## src/rtl/voice_mix_scheduler.sv

```systemverilog
// Frame sample sequencer: polls each enabled voice over req/ack, sums the samples and hands
// an 18-bit mix to the codec conditioner. Define MIX_SATURATE_EN to clamp instead of wrap.
module voice_mix_scheduler #(
    parameter int NUM_VOICES     = 3,
    parameter int TIMEOUT_CYCLES = 255
) (
    input  logic                     clk,
    input  logic                     reset,
    input  logic                     generate_next_sample,
    input  logic [NUM_VOICES-1:0]    voice_en,
    output logic [NUM_VOICES-1:0]    voice_req,
    input  logic [NUM_VOICES-1:0]    voice_ack,
    input  logic [18*NUM_VOICES-1:0] voice_sample,
    input  logic                     clear_flags,
    output logic [17:0]              new_sample_in,
    output logic                     latch_new_sample_in,
    output logic                     busy,
    output logic                     overrun,
    output logic                     timeout
);

    localparam int ACC_W = 18 + $clog2(NUM_VOICES) + 1;
    localparam int IDX_W = $clog2(NUM_VOICES + 1);
    localparam int TMR_W = $clog2(TIMEOUT_CYCLES + 1);

    localparam logic [IDX_W-1:0] LAST_IDX = IDX_W'(NUM_VOICES);
    localparam logic [TMR_W-1:0] TMR_LAST = TMR_W'(TIMEOUT_CYCLES - 1);

    typedef enum logic [1:0] {IDLE, SCAN, WAIT} state_t;

    state_t                   state_q, state_d;
    logic [IDX_W-1:0]         idx_q, idx_d;
    logic signed [ACC_W-1:0]  acc_q, acc_d;
    logic [TMR_W-1:0]         timer_q, timer_d;
    logic [17:0]              nsi_q, nsi_d;
    logic                     latch_q, latch_d;
    logic                     overrun_q, overrun_d;
    logic                     timeout_q, timeout_d;

    logic                     sel_en;
    logic                     sel_ack;
    logic signed [17:0]       sel_sample;
    logic [17:0]              mix_out;

    // Mux out the voice addressed by idx; idx==NUM_VOICES selects nothing.
    always_comb begin
        sel_en     = 1'b0;
        sel_ack    = 1'b0;
        sel_sample = '0;
        for (int i = 0; i < NUM_VOICES; i++) begin
            if (idx_q == IDX_W'(i)) begin
                sel_en     = voice_en[i];
                sel_ack    = voice_ack[i];
                sel_sample = voice_sample[18*i +: 18];
            end
        end
    end

`ifdef MIX_SATURATE_EN
    localparam logic signed [ACC_W-1:0] SAT_MAX = ACC_W'(131071);
    localparam logic signed [ACC_W-1:0] SAT_MIN = ACC_W'(-131072);

    always_comb begin
        if (acc_q > SAT_MAX) begin
            mix_out = 18'h1FFFF;
        end else if (acc_q < SAT_MIN) begin
            mix_out = 18'h20000;
        end else begin
            mix_out = acc_q[17:0];
        end
    end
`else
    assign mix_out = acc_q[17:0];
`endif

    always_ff @(posedge clk or negedge reset) begin
        if (!reset) begin
            state_q   <= IDLE;
            idx_q     <= '0;
            acc_q     <= '0;
            timer_q   <= '0;
            nsi_q     <= '0;
            latch_q   <= 1'b0;
            overrun_q <= 1'b0;
            timeout_q <= 1'b0;
        end else begin
            state_q   <= state_d;
            idx_q     <= idx_d;
            acc_q     <= acc_d;
            timer_q   <= timer_d;
            nsi_q     <= nsi_d;
            latch_q   <= latch_d;
            overrun_q <= overrun_d;
            timeout_q <= timeout_d;
        end
    end

    // Flag sets are applied after the clear so a simultaneous set wins.
    always_comb begin
        state_d   = state_q;
        idx_d     = idx_q;
        acc_d     = acc_q;
        timer_d   = timer_q;
        nsi_d     = nsi_q;
        latch_d   = 1'b0;
        overrun_d = overrun_q;
        timeout_d = timeout_q;
        if (clear_flags) begin
            overrun_d = 1'b0;
            timeout_d = 1'b0;
        end
        case (state_q)
            IDLE: begin
                if (generate_next_sample) begin
                    acc_d   = '0;
                    idx_d   = '0;
                    state_d = SCAN;
                end
            end
            SCAN: begin
                if (idx_q == LAST_IDX) begin
                    nsi_d   = mix_out;
                    latch_d = 1'b1;
                    state_d = IDLE;
                end else if (sel_en) begin
                    timer_d = '0;
                    state_d = WAIT;
                end else begin
                    idx_d = idx_q + IDX_W'(1);
                end
            end
            WAIT: begin
                if (sel_ack) begin
                    acc_d   = acc_q + {{(ACC_W-18){sel_sample[17]}}, sel_sample};
                    idx_d   = idx_q + IDX_W'(1);
                    state_d = SCAN;
                end else if (timer_q == TMR_LAST) begin
                    timeout_d = 1'b1;
                    idx_d     = idx_q + IDX_W'(1);
                    state_d   = SCAN;
                end else begin
                    timer_d = timer_q + TMR_W'(1);
                end
            end
            default: state_d = IDLE;
        endcase
        if (generate_next_sample && (state_q != IDLE)) begin
            overrun_d = 1'b1;
        end
    end

    always_comb begin
        voice_req = '0;
        if (state_q == WAIT) begin
            for (int i = 0; i < NUM_VOICES; i++) begin
                voice_req[i] = (idx_q == IDX_W'(i));
            end
        end
        busy = (state_q != IDLE);
    end

    assign new_sample_in       = nsi_q;
    assign latch_new_sample_in = latch_q;
    assign overrun             = overrun_q;
    assign timeout             = timeout_q;

endmodule

```

## config.mk

```make
export PLATFORM = asap7
export DESIGN_NAME = voice_mix_scheduler
export DESIGN_NICKNAME = d
export VERILOG_FILES = /design/src/rtl/voice_mix_scheduler.sv
export SDC_FILE = /design/constraint.sdc
export NUM_CORES = 1
export LEC_CHECK = 0
export BUFFER_PORTS_ARGS = -buffer_cell BUFx2_ASAP7_75t_R
export CORE_UTILIZATION = 54
export CORNER = TC
export DETAILED_ROUTE_END_ITERATION = 10
export GPL_ROUTABILITY_DRIVEN = 0
export PLACE_DENSITY = 0.79
export SLEW_MARGIN = 30
export SYNTH_ARGS = -nofsm -noshare
export SYNTH_HDL_FRONTEND = slang
export SYNTH_SLANG_ARGS = --single-unit
```

## constraint.sdc

```tcl
# times in ps, capacitances in fF
create_clock -name clk -period 1120 [get_ports clk]
set_input_delay 0 -clock clk [delete_from_list [all_inputs] [get_ports clk]]
set_output_delay 0 -clock clk [all_outputs]
set_load 2 [all_outputs]
```

==> results_tabular.tex, run 1 <==
\begin{tabular}{lr}
\hline
Metric & Value \\
\hline
\multicolumn{2}{l}{\textbf{Clock tree}} \\
Clock-pin slew on the worst setup and hold paths & 32 ps \\
Maximum count of clock buffers along a single path & 2 \\
Clock tree from TritonCTS & built \\
CTS Sinks & 51 \\
Cell chosen for the clock root & BUFx4\_ASAP7\_75t\_R \\
Buffer count from post-CTS setup fixing & 0 \\
Clk Latency, worst-skew pair & 62 ps \\
Number of buffers created by CTS & 5 \\
Number of H-tree branching levels & 2 \\
\multicolumn{2}{l}{\textbf{Finish}} \\
Final-stage net count & 699 \\
Util after Layout & 66.1\% \\
Non-filler instance count after layout & 713 \\
Synthesis-to-finish area growth & 18.4\% \\
Antenna diode instance count & 0 \\
Layout cell share with drive strength beyond 1 & 41.4\% \\
Layout fillers & 627 \\
\multicolumn{2}{l}{\textbf{Routing}} \\
Final WL & 1.34 mm \\
Post-route antenna net violation count & 0 \\
DR iter-0 viols & 117 \\
Detail-routed via count per cell & 6.99 \\
DR vias & 4,984 \\
Detailed Routing Iterations Pass 1 & 4 \\
Total DRC errors in the routed layout & 0 \\
Routed length per placed instance & 1.88 um \\
\multicolumn{2}{l}{\textbf{Yosys}} \\
Post-synthesis instance area & 63.5 um\^{}2 \\
Cell types with the largest area share after synthesis & DFFASRHQNx1\_ASAP7\_75t\_R 30\%, NAND2x1\_ASAP7\_75t\_R 6.9\%, AND2x2\_ASAP7\_75t\_R 5.7\% \\
Top cell types by occurrence after synthesis & 52 x INVx1\_ASAP7\_75t\_R, 51 x DFFASRHQNx1\_ASAP7\_75t\_R, 50 x NAND2x1\_ASAP7\_75t\_R \\
Async set-reset flop share out of synthesis & 100\% \\
Number of cells produced by synthesis & 489 \\
Netlist cell types & 46 \\
Library cell with the highest instance count after synthesis & INVx1\_ASAP7\_75t\_R \\
Number of synthesis warnings & 1 \\
Mean instance size in the synthesized netlist & 0.130 um\^{}2 \\
Synthesized flop and latch total & 51 \\
Top\_reg\_cell synth & DFFASRHQNx1\_ASAP7\_75t\_R \\
Most area-hungry cell type in the Yosys netlist & DFFASRHQNx1\_ASAP7\_75t\_R \\
Fraction of post-synthesis cell area in the top cell type by area & 30.5\% \\
Sequential area share after synthesis & 30.5\% \\
\multicolumn{2}{l}{\textbf{Pwr}} \\
Internal cell power & 246 uW \\
Switch Pwr & 217 uW \\
Switching share of power & 46.9\% \\
Cell area power density & 6150 nW/um\^{}2 \\
Total chip power & 463 uW \\
Share of power burned in combinational logic & 72.3\% \\
Max VDD drop & 2.41 mV \\
Share of total power in the clock network & 6.7\% \\
Leakage & 53.1 nW \\
Proportion of power drawn by flip-flops and latches & 21.0\% \\
\multicolumn{2}{l}{\textbf{Global routing}} \\
Pin count of the biggest net entering global routing & 44 \\
Vias in the first global route & 4,583 \\
Wire length of the first global-routing pass & 2.17 mm \\
Leftover overflow at the end of global routing & 0 \\
Total routing usage reported by global routing & 9.98\% \\
\multicolumn{2}{l}{\textbf{Placed design}} \\
Number of buffer cells added on primary ports & 88 \\
Placed wire-length estimate & 1.08 mm \\
Placed cells & 684 \\
Minimum setup slack after placement & 508 ps \\
\multicolumn{2}{l}{\textbf{Timing}} \\
Slew at the pin closest to its max-slew limit & 137 ps \\
Clock Skews & 5.64 ps \\
Slew Limit Fails & 0 \\
Count of final setup violators & 0 \\
Max Fclk & 1.62 GHz \\
Final total negative setup slack & 0 ps \\
Worst setup slack after layout & 501 ps \\
Normalized max-slew margin & 57.3\% \\
RSZ-0062 raised after global routing & no \\
Final hold violation count & 0 \\
Post-layout minimum cycle time & 619 ps \\
Share of the clock period used by the worst path & 55.3\% \\
\multicolumn{2}{l}{\textbf{Worst setup path}} \\
Largest fanout on the critical path & 41 \\
Arrival time reported for the critical path endpoint & 665 ps \\
Kind of end point of the critical path & flop \\
Worst Setup Start Kind & flop \\
Required @ worst endpoint & 1166 ps \\
Cell count of the worst reg-to-reg path & 14 \\
Type of the worst setup path & flop to flop \\
\multicolumn{2}{l}{\textbf{Worst hold path}} \\
Path class of the lowest-slack min-delay path & input pin to flop \\
Count of cells along the worst hold path & 5 \\
\multicolumn{2}{l}{\textbf{Die}} \\
Top-level I/O count & 89 \\
Count of standard-cell rows & 39 \\
Core footprint & 114 um\^{}2 \\
Starting density of the core & 55.8\% \\
Die extent in x & 12.8 um \\
Floorplan die area & 165 um\^{}2 \\
Overall die height & 12.8 um \\
\multicolumn{2}{l}{\textbf{Status}} \\
Outcome & complete, no violations \\
\multicolumn{2}{l}{\textbf{Job}} \\
Number of max-capacitance violations reported & 0 \\
\hline
\end{tabular}
-- state kept, by name (all words and copies together) (netlist names) --
register,count
acc_q,18
new_sample_in,18
timer_q,8
idx_q,2
state_q,2
latch_new_sample_in,1
overrun,1
timeout,1
-- layout by cell type, fill, tap and decap left out, types with 2 or more instances in the layout --
| master | instances |
|---|---|
| AND2x2_ASAP7_75t_R | 41 |
| OAI21x1_ASAP7_75t_R | 16 |
| AO21x2_ASAP7_75t_R | 2 |
| OR2x2_ASAP7_75t_R | 13 |
| OR5x1_ASAP7_75t_R | 3 |
| XOR2x2_ASAP7_75t_R | 8 |
| AND4x1_ASAP7_75t_R | 4 |
| OA21x2_ASAP7_75t_R | 28 |
| AO31x2_ASAP7_75t_R | 2 |
| AO22x1_ASAP7_75t_R | 7 |
| AOI211x1_ASAP7_75t_R | 3 |
| OAI22x1_ASAP7_75t_R | 6 |
| XNOR2x2_ASAP7_75t_R | 15 |
| BUFx2_ASAP7_75t_R | 109 |
| NAND2x1_ASAP7_75t_R | 50 |
| DFFASRHQNx1_ASAP7_75t_R | 51 |
| AO221x1_ASAP7_75t_R | 3 |
| AO21x1_ASAP7_75t_R | 28 |
| BUFx12f_ASAP7_75t_R | 2 |
| OA211x2_ASAP7_75t_R | 11 |
| NOR3x1_ASAP7_75t_R | 6 |
| NOR2x1_ASAP7_75t_R | 16 |
| AND5x1_ASAP7_75t_R | 2 |
| AOI21x1_ASAP7_75t_R | 12 |
| OA31x2_ASAP7_75t_R | 3 |
| AO32x1_ASAP7_75t_R | 10 |
| OR4x1_ASAP7_75t_R | 6 |
| OR3x1_ASAP7_75t_R | 14 |
| MAJx2_ASAP7_75t_R | 9 |
| TIEHIx1_ASAP7_75t_R | 51 |
| AND3x1_ASAP7_75t_R | 23 |
| BUFx3_ASAP7_75t_R | 3 |
| AO22x2_ASAP7_75t_R | 2 |
| BUFx4_ASAP7_75t_R | 5 |
| OA22x2_ASAP7_75t_R | 2 |
| INVx1_ASAP7_75t_R | 52 |
| AOI221x1_ASAP7_75t_R | 4 |
| AOI22x1_ASAP7_75t_R | 3 |
-- per-layer routing --
metal	wire length, um	global-route usage, %
M7	0	0
M6	0	0
M5	48	2.74
M4	141	2.83
M3	648	20.0
M2	499	23.2
-- cells by family after synthesis --
group | after synthesis | share of synthesized area [%]
buffers and inverters | 79 | 7.72
flip-flops | 51 | 30.5
AND/OR/NAND/NOR | 179 | 25.9
XOR/XNOR | 24 | 6.09
AO/OA/AOI/OAI | 145 | 27.6
other | 1 | 0.0689
adder cells (fa/ha/maj) | 10 | 2.18
-- worst max-delay path, cell delays in order (launching register included) --
cell,delay (ps)
DFFASRHQNx1_ASAP7_75t_R,61
BUFx3_ASAP7_75t_R,54
INVx1_ASAP7_75t_R,74
AO211x2_ASAP7_75t_R,45
AND3x1_ASAP7_75t_R,41
FAx1_ASAP7_75t_R,40
OA211x2_ASAP7_75t_R,43
AO221x1_ASAP7_75t_R,33
MAJx2_ASAP7_75t_R,32
OA31x2_ASAP7_75t_R,32
OA33x2_ASAP7_75t_R,38
OA211x2_ASAP7_75t_R,39
XNOR2x1_ASAP7_75t_R,25
OAI21x1_ASAP7_75t_R,15
AO21x2_ASAP7_75t_R,26
-- path summary, 6_finish.rpt --
check                                  start          endpoint  slack, ps
worst min register to register    timer_q[0]        timer_q[0]         63
worst max register to register      idx_q[0]         acc_q[14]        501
worst max-delay path                idx_q[0]         acc_q[14]        501
min in group asynchronous              reset  new_sample_in[8]         11
max in group asynchronous              reset  new_sample_in[0]       1020
worst min-delay path            voice_ack[1]        state_q[1]          4
-- through the flow --
step / hold slack, ps / instance area, um^2
after floorplan: -21.2 / 65.7
after global placement: 13.8 / 72.1
after global routing: 3.28 / 75.2
after detailed placement: 6.22 / 72.6
after CTS: 1.69 / 75.2
final: 3.60 / 75.2
-- power groups by stage --
stage          registers, mW  logic, mW  clock network (mW)
2_1_floorplan         0.0935      0.304                   0
3_3_place_gp          0.0984      0.325                   0
3_5_place_dp          0.0989      0.330                   0
4_1_cts               0.0972      0.333              0.0309
5_1_grt               0.0989      0.349              0.0326
6_report              0.0972      0.335              0.0308
-- layout make-up --
cell class | count | area [um^2] | share of cell area [%]
inverter | 53 | 2.35 | 3.12
sequential | 51 | 19.3 | 25.7
tap | 78 | 2.27 | 3.03
clock inverter | 3 | 0.539 | 0.718
timing repair buffer | 114 | 8.73 | 11.6
tie | 51 | 2.23 | 2.97
multi-input combinational | 358 | 39.2 | 52.1
clock buffer | 5 | 0.510 | 0.679
-- what timing repair did --
action / 4_1_cts / 5_1_grt
resized for setup: 0 / 0
hold buffers: 21 / 0
endpoints found under the hold margin: 59 / 0
Power figures use the tool's default switching activity.
==> inputs of run 2 (changes only) <==
==> constraint.sdc (replaced) <==
# times in ps, capacitances in fF
create_clock -name clk -period 590 [get_ports clk]
set_input_delay 0 -clock clk [delete_from_list [all_inputs] [get_ports clk]]
set_output_delay 0 -clock clk [all_outputs]
set_load 2 [all_outputs]
==> run 2 against run 1 <==
Net effect:
- the run now ends with negative hold slack unresolved
- setup slack lost 450 ps
- combinational power grew 90%
- die area is the same
- total power grew 90%
- critical path type unchanged
- critical endpoint unchanged
==> results_tabular.tex, run 2 (same netlist as run 1, synthesis figures left out) <==
\begin{tabular}{lr}
\hline
Metric & Value \\
\hline
\multicolumn{2}{l}{\textbf{Routing}} \\
Routed length per placed instance & 1.92 um (was 1.88 um) \\
Detailed Routing Iterations Pass 1 & 4 (unchanged) \\
Routed length on M2 & 486 um (was 499 um) \\
Post-route antenna net violation count & 0 (unchanged) \\
Total DRC errors in the routed layout & 0 (unchanged) \\
DR iter-0 viols & 79 (was 117) \\
Total M3 wirelength after detailed routing & 667 um (was 648 um) \\
Top layer used by detailed routing & M5 (unchanged) \\
Detail-routed via count per cell & 7.07 (was 6.99) \\
Routed wire length on M4 & 157 um (was 141 um) \\
DR vias & 5,022 (was 4,984) \\
Final WL & 1.36 mm (was 1.34 mm) \\
\multicolumn{2}{l}{\textbf{Pwr}} \\
Total chip power & 877 uW (was 463 uW) \\
Share of total power in the clock network & 6.3\% (was 6.7\%) \\
Leakage & 52.3 nW (was 53.1 nW) \\
Internal cell power & 467 uW (was 246 uW) \\
Cell area power density & 11,800 nW/um\^{}2 (was 6150 nW/um\^{}2) \\
Proportion of power drawn by flip-flops and latches & 21.2\% (was 21.0\%) \\
Max VDD drop & 4.11 mV (was 2.41 mV) \\
Switching share of power & 46.8\% (was 46.9\%) \\
Switch Pwr & 410 uW (was 217 uW) \\
Share of power burned in combinational logic & 72.5\% (was 72.3\%) \\
\multicolumn{2}{l}{\textbf{Worst setup path}} \\
Type of the worst setup path & flop to flop (unchanged) \\
Top Family by Delay on Critical Path & compound AO/OA/AOI/OAI gates (unchanged) \\
Critical register-to-register path endpoint & acc\_q[14] (unchanged) \\
Largest fanout on the critical path & 18 (was 41) \\
Worst Setup Start Kind & flop (unchanged) \\
Master of the slowest instance on the critical path & DFFASRHQNx1\_ASAP7\_75t\_R (was INVx1\_ASAP7\_75t\_R) \\
Bufs and invs on worst path & 1 (was 2) \\
RR Startpoint & idx\_q[1] (was idx\_q[0]) \\
Most frequent cell on the critical path & OA211x2\_ASAP7\_75t\_R (unchanged) \\
Chain of cells forming the critical path & BUFx3 -> AND2x2 -> AO22x2 -> FAx1 -> OA211x2 -> AO221x1 -> MAJx2 -> OA31x2 -> OA33x2 -> OA211x2 -> XNOR2x1 -> OAI21x1 -> AO21x2 (was BUFx3 -> INVx1 -> AO211x2 -> AND3x1 -> FAx1 -> OA211x2 -> AO221x1 -> MAJx2 -> OA31x2 -> OA33x2 -> OA211x2 -> XNOR2x1 -> OAI21x1 -> AO21x2) \\
Cell count of the worst reg-to-reg path & 13 (was 14) \\
Reg-to-reg slack, setup & 49 ps (was 501 ps) \\
Arrival time reported for the critical path endpoint & 585 ps (was 665 ps) \\
CP peak stage delay & 79 ps (was 74 ps) \\
Required @ worst endpoint & 635 ps (was 1166 ps) \\
Kind of end point of the critical path & flop (unchanged) \\
\multicolumn{2}{l}{\textbf{Placed design}} \\
Area after detailed placement & 72.3 um\^{}2 (was 72.6 um\^{}2) \\
Minimum setup slack after placement & 62.3 ps (was 508 ps) \\
Number of buffer cells added on primary ports & 88 (unchanged) \\
Placed wire-length estimate & 1.08 mm (about the same) \\
\multicolumn{2}{l}{\textbf{Die}} \\
Count of standard-cell rows & 39 (unchanged) \\
Top-level I/O count & 89 (unchanged) \\
Die extent in x & 12.8 um (unchanged) \\
Overall die height & 12.8 um (unchanged) \\
Floorplan die area & 165 um\^{}2 (unchanged) \\
Starting density of the core & 55.8\% (unchanged) \\
Core footprint & 114 um\^{}2 (unchanged) \\
\multicolumn{2}{l}{\textbf{Finish}} \\
Final-stage net count & 696 (was 699) \\
Highest-count cells in the layout ignoring fill and taps & 105 x BUFx2\_ASAP7\_75t\_R, 52 x INVx1\_ASAP7\_75t\_R, 51 x DFFASRHQNx1\_ASAP7\_75t\_R, 51 x TIEHIx1\_ASAP7\_75t\_R, 50 x NAND2x1\_ASAP7\_75t\_R (was 109 x BUFx2\_ASAP7\_75t\_R, 52 x INVx1\_ASAP7\_75t\_R, 51 x DFFASRHQNx1\_ASAP7\_75t\_R, 51 x TIEHIx1\_ASAP7\_75t\_R, 50 x NAND2x1\_ASAP7\_75t\_R) \\
Antenna diode instance count & 0 (unchanged) \\
Post-route cell area & 74.4 um\^{}2 (was 75.2 um\^{}2) \\
Layout fillers & 630 (was 627) \\
Layout cell share with drive strength beyond 1 & 41.1\% (was 41.4\%) \\
Most common cell after layout, fill and taps aside & BUFx2\_ASAP7\_75t\_R (unchanged) \\
Synthesis-to-finish area growth & 17.2\% (was 18.4\%) \\
\multicolumn{2}{l}{\textbf{Global routing}} \\
Leftover overflow at the end of global routing & 0 (unchanged) \\
Wire length of the first global-routing pass & 2.17 mm (about the same) \\
Total routing usage reported by global routing & 10.0\% (was 9.98\%) \\
Pin count of the biggest net entering global routing & 52 (was 44) \\
Vias in the first global route & 4,675 (was 4,583) \\
\multicolumn{2}{l}{\textbf{Status}} \\
Outcome & finished, violations left (was complete, no violations) \\
Violations in the final reports & negative hold slack \\
\multicolumn{2}{l}{\textbf{Timing}} \\
Max Fclk & 1.85 GHz (was 1.62 GHz) \\
Count of final setup violators & 0 (unchanged) \\
Clock Skews & 4.21 ps (was 5.64 ps) \\
Normalized max-slew margin & 37.2\% (was 57.3\%) \\
Slew Limit Fails & 0 (unchanged) \\
Final hold violation count & 8 (was 0) \\
Post-layout minimum cycle time & 541 ps (was 619 ps) \\
Slew at the pin closest to its max-slew limit & 201 ps (was 137 ps) \\
Final total negative setup slack & 0 ps (unchanged) \\
RSZ-0062 raised after global routing & no (unchanged) \\
Share of the clock period used by the worst path & 91.7\% (was 55.3\%) \\
Final-layout worst hold slack & -5.51 ps (was 3.60 ps) \\
Worst setup slack after layout & 49.2 ps (was 501 ps) \\
\multicolumn{2}{l}{\textbf{Clock tree}} \\
Number of H-tree branching levels & 2 (unchanged) \\
Maximum count of clock buffers along a single path & 2 (unchanged) \\
CTS Sinks & 51 (unchanged) \\
Post-cts repair resize count & 0 (unchanged) \\
Number of buffers created by CTS & 5 (unchanged) \\
Clock tree from TritonCTS & built (unchanged) \\
Clk Latency, worst-skew pair & 60 ps (was 62 ps) \\
Cell chosen for the clock root & BUFx4\_ASAP7\_75t\_R (unchanged) \\
Clock-pin slew on the worst setup and hold paths & 31 ps (was 32 ps) \\
\multicolumn{2}{l}{\textbf{Worst hold path}} \\
Path class of the lowest-slack min-delay path & input pin to asynchronous set/reset pin (was input pin to flop) \\
\multicolumn{2}{l}{\textbf{Job}} \\
Number of max-capacitance violations reported & 0 (unchanged) \\
\hline
\end{tabular}
-- run 2: timing repair --
action,4_1_cts,5_1_grt
hold buffers,17,0
setup buffers,0,0
hold endpoints to repair,59,0
-- run 2: power by group through the flow --
stage / Combinational [mW] / Clock, mW / Sequential (mW)
global placement: 0.619 / 0 / 0.188
finish: 0.636 / 0.0556 / 0.186
detailed placement: 0.627 / 0 / 0.189
CTS: 0.633 / 0.0559 / 0.186
global route: 0.663 / 0.0587 / 0.188
floorplan: 0.577 / 0 / 0.178
-- run 2: worst min-delay path: cells and delay by family --
kind                   cells  cell delay (ps)
buffers and inverters      4               98
-- run 2: final cells by class --
class | instances | area [um^2] | area share [%]
clock buffer | 5 | 0.510 | 0.686
tie | 51 | 2.23 | 3.00
sequential | 51 | 19.3 | 26.0
multi-input combinational | 358 | 39.2 | 52.7
inverter | 53 | 2.35 | 3.16
timing repair buffer | 111 | 8.18 | 11.0
tap | 78 | 2.27 | 3.06
clock inverter | 3 | 0.292 | 0.392
-- run 2: metrics by stage --
step / std cells / utilization (%)
after CTS: 710 / 65.4
after detailed placement: 685 / 63.6
after floorplan: 539 / -
after global placement: 685 / 63.6
after global routing: 710 / 65.4
final: 710 / 65.4
-- run 2: worst max path at each step --
stage                            to  cells past startpoint     start
final                     acc_q[14]                     13  idx_q[1]
after global routing      acc_q[14]                     13  idx_q[1]
after CTS                 acc_q[14]                     13  idx_q[1]
after detailed placement  acc_q[14]                     13  idx_q[1]
after global placement    acc_q[14]                     13  idx_q[1]
after floorplan           acc_q[14]                     14  idx_q[0]
-- run 2: layer usage --
layer	vias up	global-route usage, %
M1	1928	-
M2	2672	22.8
M3	359	20.5
M4	63	3.00
M5	0	2.69
M6	0	0
M7	-	0
==> inputs of run 3 (changes only) <==
--- a/config.mk
+++ b/config.mk
@@ -5,6 +5,7 @@
 export SDC_FILE = /design/constraint.sdc
 export NUM_CORES = 1
 export LEC_CHECK = 0
+export ABC_AREA = 1
 export BUFFER_PORTS_ARGS = -buffer_cell BUFx2_ASAP7_75t_R
 export CORE_UTILIZATION = 54
 export CORNER = TC
==> run 3 against run 2 <==
Net effect:
- highest routed layer unchanged
- the run now ends clean
- critical endpoint is now acc_q[12]
- total power decreased by 22%
- largest power group unchanged
- sequential share of layout area shrank 0.44 points
- maximum frequency grew 8.1%
==> results_tabular.tex, run 3 <==
\begin{tabular}{lr}
\hline
Metric & Value \\
\hline
\multicolumn{2}{l}{\textbf{Status}} \\
Outcome & complete, no violations (was finished, violations left) \\
\multicolumn{2}{l}{\textbf{Clock tree}} \\
Post-cts repair resize count & 0 (unchanged) \\
Number of H-tree branching levels & 2 (unchanged) \\
Maximum count of clock buffers along a single path & 2 (unchanged) \\
Number of buffers created by CTS & 5 (unchanged) \\
Hold bufs inserted after CTS & 18 (was 17) \\
Cell chosen for the clock root & BUFx4\_ASAP7\_75t\_R (unchanged) \\
Clk Latency, worst-skew pair & 59 ps (was 60 ps) \\
Buffer count from post-CTS setup fixing & 0 (unchanged) \\
Clock tree from TritonCTS & built (unchanged) \\
Clock-pin slew on the worst setup and hold paths & 29 ps (was 31 ps) \\
CTS Sinks & 51 (unchanged) \\
\multicolumn{2}{l}{\textbf{Timing}} \\
RSZ-0062 raised after global routing & no (unchanged) \\
Clock Skews & 4.41 ps (was 4.21 ps) \\
Max Fclk & 2.00 GHz (was 1.85 GHz) \\
Share of the clock period used by the worst path & 84.8\% (was 91.7\%) \\
Count of final setup violators & 0 (unchanged) \\
Slew at the pin closest to its max-slew limit & 156 ps (was 201 ps) \\
Final hold violation count & 0 (was 8) \\
Post-layout minimum cycle time & 500 ps (was 541 ps) \\
Slew Limit Fails & 0 (unchanged) \\
Final total negative setup slack & 0 ps (unchanged) \\
Normalized max-slew margin & 51.4\% (was 37.2\%) \\
\multicolumn{2}{l}{\textbf{Finish}} \\
Layout cell share with drive strength beyond 1 & 30.2\% (was 41.1\%) \\
Synthesis-to-finish area growth & 19.7\% (was 17.2\%) \\
Highest-count cells in the layout ignoring fill and taps & 106 x BUFx2\_ASAP7\_75t\_R, 84 x INVx1\_ASAP7\_75t\_R, 71 x NAND2x1\_ASAP7\_75t\_R (was 105 x BUFx2\_ASAP7\_75t\_R, 52 x INVx1\_ASAP7\_75t\_R, 51 x DFFASRHQNx1\_ASAP7\_75t\_R, 51 x TIEHIx1\_ASAP7\_75t\_R, 50 x NAND2x1\_ASAP7\_75t\_R) \\
Most common cell after layout, fill and taps aside & BUFx2\_ASAP7\_75t\_R (unchanged) \\
Util after Layout & 66.8\% (was 65.4\%) \\
Antenna diode instance count & 0 (unchanged) \\
Final-stage net count & 723 (was 696) \\
\multicolumn{2}{l}{\textbf{Global routing}} \\
M4 track demand over resource in global routing & 2.53\% (was 3.00\%) \\
Leftover overflow at the end of global routing & 0 (unchanged) \\
Total routing usage reported by global routing & 9.84\% (was 10.0\%) \\
Pin count of the biggest net entering global routing & 38 (was 52) \\
Wire length of the first global-routing pass & 2.13 mm (was 2.17 mm) \\
M2 layer usage reported by global route & 22.6\% (was 22.8\%) \\
Busiest grt layer & M2 (unchanged) \\
Global routing usage on M3 & 20.0\% (was 20.5\%) \\
Vias in the first global route & 4,560 (was 4,675) \\
\multicolumn{2}{l}{\textbf{Die}} \\
Top-level I/O count & 89 (unchanged) \\
Count of standard-cell rows & 39 (unchanged) \\
Floorplan die area & 164 um\^{}2 (was 165 um\^{}2) \\
Die extent in x & 12.8 um (about the same) \\
Overall die height & 12.8 um (about the same) \\
Starting density of the core & 55.9\% (was 55.8\%) \\
Core footprint & 113 um\^{}2 (was 114 um\^{}2) \\
\multicolumn{2}{l}{\textbf{Worst hold path}} \\
Path class of the lowest-slack min-delay path & input pin to flop (was input pin to asynchronous set/reset pin) \\
Hold path endpoint & state\_q[0] \\
Hold Path Origin & voice\_en[2] \\
Count of cells along the worst hold path & 4 \\
\multicolumn{2}{l}{\textbf{Worst setup path}} \\
Crit path from & idx\_q[0] (was idx\_q[1]) \\
Largest fanout on the critical path & 16 (was 18) \\
Cell count of the worst reg-to-reg path & 14 (was 13) \\
Worst Setup Start Kind & flop (unchanged) \\
Required @ worst endpoint & 631 ps (was 635 ps) \\
Arrival time reported for the critical path endpoint & 541 ps (was 585 ps) \\
Type of the worst setup path & flop to flop (unchanged) \\
Reg-to-reg slack, setup & 90 ps (was 49 ps) \\
Critical register-to-register path endpoint & acc\_q[12] (was acc\_q[14]) \\
RR Startpoint & idx\_q[0] (was idx\_q[1]) \\
Kind of end point of the critical path & flop (unchanged) \\
\multicolumn{2}{l}{\textbf{Yosys}} \\
Cell types with the largest area share after synthesis & DFFASRHQNx1\_ASAP7\_75t\_R 31\%, NAND2x1\_ASAP7\_75t\_R 9.8\%, OAI21x1\_ASAP7\_75t\_R 7.9\% (was DFFASRHQNx1\_ASAP7\_75t\_R 30\%, NAND2x1\_ASAP7\_75t\_R 6.9\%, AND2x2\_ASAP7\_75t\_R 5.7\%) \\
Fraction of post-synthesis cell area in the top cell type by area & 30.6\% (was 30.5\%) \\
Top cell types by occurrence after synthesis & 84 x INVx1\_ASAP7\_75t\_R, 71 x NAND2x1\_ASAP7\_75t\_R, 51 x DFFASRHQNx1\_ASAP7\_75t\_R, 51 x NOR2x1\_ASAP7\_75t\_R, 43 x OAI21x1\_ASAP7\_75t\_R (was 52 x INVx1\_ASAP7\_75t\_R, 51 x DFFASRHQNx1\_ASAP7\_75t\_R, 50 x NAND2x1\_ASAP7\_75t\_R) \\
Library cell with the highest instance count after synthesis & INVx1\_ASAP7\_75t\_R (unchanged) \\
Synthesized flop and latch total & 51 (unchanged) \\
Async set-reset flop share out of synthesis & 100\% (unchanged) \\
Number of cells produced by synthesis & 500 (was 489) \\
Sequential area share after synthesis & 30.6\% (was 30.5\%) \\
Top\_reg\_cell synth & DFFASRHQNx1\_ASAP7\_75t\_R (unchanged) \\
Mean instance size in the synthesized netlist & 0.126 um\^{}2 (was 0.130 um\^{}2) \\
Most area-hungry cell type in the Yosys netlist & DFFASRHQNx1\_ASAP7\_75t\_R (unchanged) \\
Post-synthesis instance area & 63.2 um\^{}2 (was 63.5 um\^{}2) \\
Netlist cell types & 40 (was 46) \\
Number of synthesis warnings & 1 (unchanged) \\
\multicolumn{2}{l}{\textbf{Pwr}} \\
Max VDD drop & 3.76 mV (was 4.11 mV) \\
Switching share of power & 51.9\% (was 46.8\%) \\
Leakage & 55.7 nW (was 52.3 nW) \\
Cell area power density & 9050 nW/um\^{}2 (was 11,800 nW/um\^{}2) \\
Switch Pwr & 355 uW (was 410 uW) \\
Internal cell power & 329 uW (was 467 uW) \\
Share of power burned in combinational logic & 70.0\% (was 72.5\%) \\
Proportion of power drawn by flip-flops and latches & 21.2\% (about the same) \\
Share of total power in the clock network & 8.8\% (was 6.3\%) \\
Total chip power & 684 uW (was 877 uW) \\
\multicolumn{2}{l}{\textbf{Job}} \\
Number of max-capacitance violations reported & 0 (unchanged) \\
\multicolumn{2}{l}{\textbf{Placed design}} \\
Number of buffer cells added on primary ports & 88 (unchanged) \\
Placed wire-length estimate & 1.04 mm (was 1.08 mm) \\
\multicolumn{2}{l}{\textbf{Routing}} \\
DR vias & 4,730 (was 5,022) \\
Final WL & 1.29 mm (was 1.36 mm) \\
Post-route antenna net violation count & 0 (unchanged) \\
DR iter-0 viols & 86 (was 79) \\
Total DRC errors in the routed layout & 0 (unchanged) \\
Routed length per placed instance & 1.75 um (was 1.92 um) \\
Detailed Routing Iterations Pass 1 & 4 (unchanged) \\
Detail-routed via count per cell & 6.43 (was 7.07) \\
\hline
\end{tabular}
-- run 3: worst max-delay path by stage --
| stage | depth (start not counted) | to | slack [ps] |
|---|---|---|---|
| 2_1_floorplan | 17 | acc_q[10] | 176 |
| 3_3_place_gp | 13 | acc_q[12] | 123 |
| 3_5_place_dp | 15 | acc_q[10] | 111 |
| 4_1_cts | 15 | acc_q[10] | 96 |
| 5_1_grt | 14 | acc_q[14] | 71 |
| 6_report | 14 | acc_q[12] | 90 |
-- run 3: cell families after synthesis --
kind of cell | synth area share (%)
simple gates | 32.8
compound gates | 22.1
buf+inv | 8.58
flops | 30.6
xor+xnor | 5.33
fa+ha+maj | 0.531
other cells | 0.0692
-- run 3: metrics by stage --
stage               instance area [um^2]  setup slack, ps  std cells  hold WS, ps
floorplan                           65.4              176        550        -21.2
global placement                    73.0              123        709         26.2
detailed placement                  73.4              111        711         15.5
CTS                                 75.6             95.6        736       0.0329
global route                        75.6             71.4        736        0.746
finish                              75.6             89.6        736         1.33
-- run 3: cell type report --
class / instances / area [um^2]
clock buffer: 7 / 0.889
fill: 608 / 37.5
inverter: 88 / 3.98
multi-input combinational: 349 / 38.4
sequential: 51 / 19.3
tap: 78 / 2.27
tie: 51 / 2.23
timing repair buffer: 112 / 8.51
-- run 3: power groups by stage --
stage               clock, mW  combinational, mW  sequential, mW
floorplan                   0              0.425           0.143
global placement            0              0.467           0.147
detailed placement          0              0.473           0.148
CTS                    0.0615              0.478           0.145
global route           0.0642              0.502           0.147
finish                 0.0605              0.479           0.145
-- run 3: critical path, stage by stage, from the launching register on --
cell and delay [ps]:
DFFASRHQNx1_ASAP7_75t_R 127, INVx3_ASAP7_75t_R 37, NOR2x2_ASAP7_75t_R 65, NAND2x2_ASAP7_75t_R 27
NAND3x2_ASAP7_75t_R 24, BUFx2_ASAP7_75t_R 24, FAx1_ASAP7_75t_R 16, INVx1_ASAP7_75t_R 19
OAI21x1_ASAP7_75t_R 16, OAI21x1_ASAP7_75t_R 27, NAND2x1_ASAP7_75t_R 18, AOI21x1_ASAP7_75t_R 21
NOR2x1_ASAP7_75t_R 19, AND2x2_ASAP7_75t_R 24, OAI21x1_ASAP7_75t_R 12
-- run 3: per-layer routing --
layer	routed length, um	part of all wire [%]
M2	482	37
M3	639	50
M4	114	8.9
M5	49	3.8
M6	0	0
M7	0	0
